[src/rtl/dilithium_pkg.sv]
// Purpose: constants and types shared by the H-function, samplers and NTT blocks.
// Latency: n/a (package only).
// Backpressure: n/a.
package dilithium_pkg;

    localparam int Q                   = 8380417;  // Dilithium modulus
    localparam int N                   = 256;      // coefficients per polynomial
    localparam int SHAKE128_RATE_BYTES = 168;      // 56 byte triples per block
    localparam int KECCAK_STATE_W      = 1600;

    typedef logic [22:0] coeff_t;

endpackage

[src/rtl/rej_coeff_check.sv]
// Purpose: turn a 3-byte candidate into a 23-bit value and an accept flag (t < BOUND).
// Latency: combinational.
// Backpressure: none.
//
// Ports:
//   triple - {b2, b1, b0}, b0 in the low byte
//   t      - candidate value (b2 bit 7 dropped)
//   accept - high when t < BOUND
module rej_coeff_check
    import dilithium_pkg::*;
#(
    parameter int BOUND = Q
) (
    input  logic [23:0] triple,
    output logic [22:0] t,
    output logic        accept
);

    localparam logic [23:0] BOUND_W = 24'(BOUND);

    // The top bit of b2 is not part of the candidate.
    logic unused_top;
    assign unused_top = triple[23];

    assign t      = triple[22:0];
    assign accept = ({1'b0, t} < BOUND_W);

endmodule

[src/rtl/rej_ntt_sampler.sv]
// Purpose: rejection-sample SHAKE128 squeeze blocks into the 256 coefficients of one A[i][j].
// Latency: first coefficient 2 cycles after block_valid; one triple per cycle; refill = 2 cycles + producer.
// Backpressure: none downstream; upstream paced by squeeze_req / block_valid handshake.
//
// Ports:
//   start, block_valid, keccak_output          - control pulse and squeezed Keccak state in
//   squeeze_req                                - request for the next squeeze block
//   busy, done                                 - polynomial in progress / finished pulse
//   coeff_valid, coeff, coeff_idx              - accepted coefficient strobe
module rej_ntt_sampler
    import dilithium_pkg::*;
(
    input  logic        clk,
    input  logic        rst_n,
    input  logic        start,
    input  logic        block_valid,
    input  logic [1599:0] keccak_output,
    output logic        squeeze_req,
    output logic        busy,
    output logic        coeff_valid,
    output logic [22:0] coeff,
    output logic [7:0]  coeff_idx,
    output logic        done
);

    localparam int RATE_W      = SHAKE128_RATE_BYTES * 8;
    localparam int LAST_TRIPLE = SHAKE128_RATE_BYTES / 3 - 1;

    typedef enum logic [2:0] {
        S_IDLE,
        S_WAIT_BLK,
        S_PARSE,
        S_REQ,
        S_DONE
    } state_e;

    state_e              state_q, state_d;
    logic [RATE_W-1:0]   rate_buf_q, rate_buf_d;
    logic [5:0]          tidx_q, tidx_d;
    logic [8:0]          cnt_q, cnt_d;       // 9 bits so that reaching N is visible
    logic                coeff_valid_q, coeff_valid_d;
    logic [22:0]         coeff_q, coeff_d;
    logic [7:0]          coeff_idx_q, coeff_idx_d;
    logic                squeeze_req_q, squeeze_req_d;
    logic                busy_q, busy_d;
    logic                done_q, done_d;

    // Capacity bits of the Keccak state never feed the sampler.
    logic unused_capacity;
    assign unused_capacity = ^keccak_output[KECCAK_STATE_W-1:RATE_W];

    logic [10:0] bit_ofs;
    logic [23:0] cur_triple;
    logic [22:0] cand_t;
    logic        cand_ok;

    assign bit_ofs    = 11'(tidx_q) * 11'd24;
    assign cur_triple = rate_buf_q[bit_ofs +: 24];

    rej_coeff_check #(
        .BOUND (Q)
    ) u_check (
        .triple (cur_triple),
        .t      (cand_t),
        .accept (cand_ok)
    );

    always_comb begin
        state_d       = state_q;
        rate_buf_d    = rate_buf_q;
        tidx_d        = tidx_q;
        cnt_d         = cnt_q;
        coeff_d       = coeff_q;
        coeff_idx_d   = coeff_idx_q;
        coeff_valid_d = 1'b0;
        squeeze_req_d = 1'b0;
        done_d        = 1'b0;
        busy_d        = busy_q;

        case (state_q)
            S_IDLE: begin
                if (start) begin
                    state_d = S_WAIT_BLK;
                    cnt_d   = '0;
                    tidx_d  = '0;
                    busy_d  = 1'b1;
                end
            end
            S_WAIT_BLK: begin
                if (block_valid) begin
                    rate_buf_d = keccak_output[RATE_W-1:0];
                    tidx_d     = '0;
                    state_d    = S_PARSE;
                end
            end
            S_PARSE: begin
                if (cand_ok) begin
                    coeff_valid_d = 1'b1;
                    coeff_d       = cand_t;
                    coeff_idx_d   = cnt_q[7:0];
                    cnt_d         = cnt_q + 9'd1;
                end
                // Finishing wins over block exhaustion: leftover triples are dropped.
                if (cand_ok && cnt_d == 9'(N)) begin
                    state_d = S_DONE;
                    done_d  = 1'b1;
                end else if (tidx_q == 6'(LAST_TRIPLE)) begin
                    state_d       = S_REQ;
                    squeeze_req_d = 1'b1;
                end else begin
                    tidx_d = tidx_q + 6'd1;
                end
            end
            S_REQ: begin
                // block_valid seen here is ignored; the producer answers later.
                state_d = S_WAIT_BLK;
            end
            S_DONE: begin
                state_d = S_IDLE;
                busy_d  = 1'b0;
            end
            default: begin
                state_d = S_IDLE;
            end
        endcase
    end

    always_ff @(posedge clk or negedge rst_n) begin
        if (!rst_n) begin
            state_q       <= S_IDLE;
            rate_buf_q    <= '0;
            tidx_q        <= '0;
            cnt_q         <= '0;
            coeff_valid_q <= 1'b0;
            coeff_q       <= '0;
            coeff_idx_q   <= '0;
            squeeze_req_q <= 1'b0;
            busy_q        <= 1'b0;
            done_q        <= 1'b0;
        end else begin
            state_q       <= state_d;
            rate_buf_q    <= rate_buf_d;
            tidx_q        <= tidx_d;
            cnt_q         <= cnt_d;
            coeff_valid_q <= coeff_valid_d;
            coeff_q       <= coeff_d;
            coeff_idx_q   <= coeff_idx_d;
            squeeze_req_q <= squeeze_req_d;
            busy_q        <= busy_d;
            done_q        <= done_d;
        end
    end

    assign squeeze_req = squeeze_req_q;
    assign busy        = busy_q;
    assign coeff_valid = coeff_valid_q;
    assign coeff       = coeff_q;
    assign coeff_idx   = coeff_idx_q;
    assign done        = done_q;

endmodule

[config.mk]
export PLATFORM = ihp-sg13g2
export DESIGN_NAME = rej_ntt_sampler
export DESIGN_NICKNAME = d
export VERILOG_FILES = /design/src/rtl/dilithium_pkg.sv /design/src/rtl/rej_coeff_check.sv /design/src/rtl/rej_ntt_sampler.sv
export SDC_FILE = /design/constraint.sdc
export NUM_CORES = 2
export LEC_CHECK = 0
export BUFFER_PORTS_ARGS = -buffer_cell sg13g2_buf_2
export CELL_PAD_IN_SITES_DETAIL_PLACEMENT = 0
export CELL_PAD_IN_SITES_GLOBAL_PLACEMENT = 1
export CORE_AREA = 18 18 536 539
export DETAILED_ROUTE_END_ITERATION = 10
export DIE_AREA = 0 0 554 557
export PLACE_DENSITY = 0.83
export SLEW_MARGIN = 5
export SYNTH_ARGS = -nofsm -noshare
export SYNTH_HDL_FRONTEND = slang
export SYNTH_HIERARCHICAL = 1
export SYNTH_SLANG_ARGS = --single-unit
[constraint.sdc]
create_clock -name clk -period 5.5 [get_ports clk]
set_clock_uncertainty 0.1 [all_clocks]
set_input_delay 1.1 -clock clk [delete_from_list [all_inputs] [get_ports clk]]
set_output_delay 1.1 -clock clk [all_outputs]
set_load 0.1 [all_outputs]
==> results.md <==
* Initial antenna violation count at 28
* Die Y at roughly 560 um
* Nets@finish at 7407
* Peak supply drop at 15000 uV
* PD cells at roughly 320 nW/um^2
* Slew HR at 73.3%
* Worst EP arrival at 4530 ps
* Root buf cell: buf_16
* Clk pin slew, worst setup/hold paths at 30 ps
* DR vias at 40800
* Metal4 Track Usage GR at less than 1%
* CP startpoint kind: register
* Critical Path RT at 5700 ps
* Most common cell after layout, fill and taps aside: mux2_1
* Max Freq at ~0.23 GHz
* Clock Path Buffers at 4
* Largest net degree at the start of global routing at 17
* Status: finished, violations left
* RSZ-0062 raised after global routing: no
* Hpwl dp at 293000 um
* Failing checks: fanout limit
* Tapcells at 0
* Total congestion overflow at 0
* Synth Cell Area at approximately 110000 um^2
* Max-slew violations at 0
* P_leak at 9510 nW
* # rows at 137
* Placement-stage worst setup slack at 1260 ps
* Ports at between 1500 and 2000
* Drt drc at 0
* Area grow syn2layout at 17.7%
* Initial DRC Count at 2741
* Critical path peak fanout at 8
* Final setup fails at 0
* Setup WS post-layout at roughly 1200 ps
* TritonCTS Buffers at approximately 220
* Metal2 usage at 26.5%
* Hold_buf cts at 0
* Mean Syn Cell Area at 28.7 um^2
* Area of the die at 309000 um^2
* Setup repair bufs after CTS at 0
* Port-buffer cells at 1326
* Htree depth at 5
* Total track usage at 13.8%
* First-pass GRT wire length at about 450000 um
* Final hold slack at between 150 and 200 ps
* Clock Sinks at 1341
* Kind of critical path: reg2reg
* Initial core utilization at approximately 43%
* Number of max-cap violations at 0
* Post-CTS sizing at 0
* Hold crit path type: reg2reg
* GRT Max-Usage Layer: Metal3
* Metal3 Use GR at 27.9%
* Worst-skew pair later-pin latency at 440 ps
* Period utilisation layout at roughly 80%
* Finished Layout Cells at roughly 5800
* CTS tree: built
* Cells after DPL at 5584
* Core area at 268000 um^2
* Sum of negative setup slack at 0 ps
* Commonest non-fill, non-tap cells in the layout: 1374 x mux2_1, 1341 x dfrbpq_1, 1341 x buf_2
* DR vias/cell at 7.02
* RD Place Congestion at 0.658
* CP Capture Type: register
* Die W at 554 um
* Syn Nets at between 5000 and 6000
* YS warnings at 4
* Layout cell share with drive strength beyond 1 at 27.4%
* Max-fanout violation count at 2
* Final ANT Viol Nets at 0
* Gate Count Post-Synth at just under 4000
* Final hold violations at 0
* Worst-Margin Slew at 670 ps
* Number of global-route vias before repair at 45300
* Drt first pass iters at 5
* Min Tclk post-route at 4330 ps
* Final WL at 344000 um
* WL/cell at 59.2 um
cell type report:
type	instances	area (um^2)
inverter	9	78.0
fill	13800	134000
multi-input combinational	2279	41700
sequential	1341	65700
clock buffer	225	10200
timing repair buffer	1955	16700
clock inverter	2	12.7
antenna	8	43.5
where the power goes:
part	internal [mW]	total (mW)	switching [mW]
Clock	5.95	9.02	3.06
Combinational	6.71	12.3	5.62
Sequential	19.9	21.7	1.84
Total	32.5	43.1	10.5
critical path: stages (launching register included):
cell and delay, ps:
dfrbpq_1 370, buf_4 270, buf_1 210, buf_1 200, buf_1 290, nand2b_1 120
o21ai_1 130, a221oi_1 150, o21ai_1 340, nand4_1 390, nor3_1 170, nand4_1 170
nand2_1 160, nand4_1 290, nor3_2 320, nor2_2 130, and2_1 110, or2_1 110
a221oi_1 140
final timing paths:
| kind | start | end | slack, ps | cells after the start |
|---|---|---|---|---|
| max in group asynchronous | rst_n | rate_buf_q[51] | 2890 | 8 |
| min in group asynchronous | rst_n | rate_buf_q[659] | 850 | 1 |
| setup reg to reg | tidx_q[0] | state_q[0] | 1170 | 18 |
| setup / recovery | tidx_q[0] | state_q[0] | 1170 | 18 |
| hold / removal | busy | busy | 190 | 2 |
| hold reg to reg | busy | busy | 190 | 2 |
flip-flops by register name, summed over array words and instances (netlist names):
| signal | flops |
|---|---|
| done | 1 |
| squeeze_req | 1 |
| cnt_q | 9 |
| rate_buf_q | 1288 |
| coeff_valid | 1 |
| coeff | 23 |
| tidx_q | 6 |
| state_q | 3 |
| busy | 1 |
| coeff_idx | 8 |
stage by stage:
stage	instance area, um^2	power (mW)	util [%]
2_1_floorplan	114000	30.8	-
3_3_place_gp	124000	33.7	46.3
3_5_place_dp	124000	34.0	46.3
4_1_cts	134000	43.0	50.2
5_1_grt	134000	44.5	50.2
6_report	134000	43.1	50.2
per-layer routing:
metal | vias to the layer above | wire [um]
Metal1 | 19800 | -
Metal2 | 20100 | 143000
Metal3 | 907 | 191000
Metal4 | 64 | 9410
Metal5 | - | 1250
No activity file was read; power rests on OpenSTA's default activity.
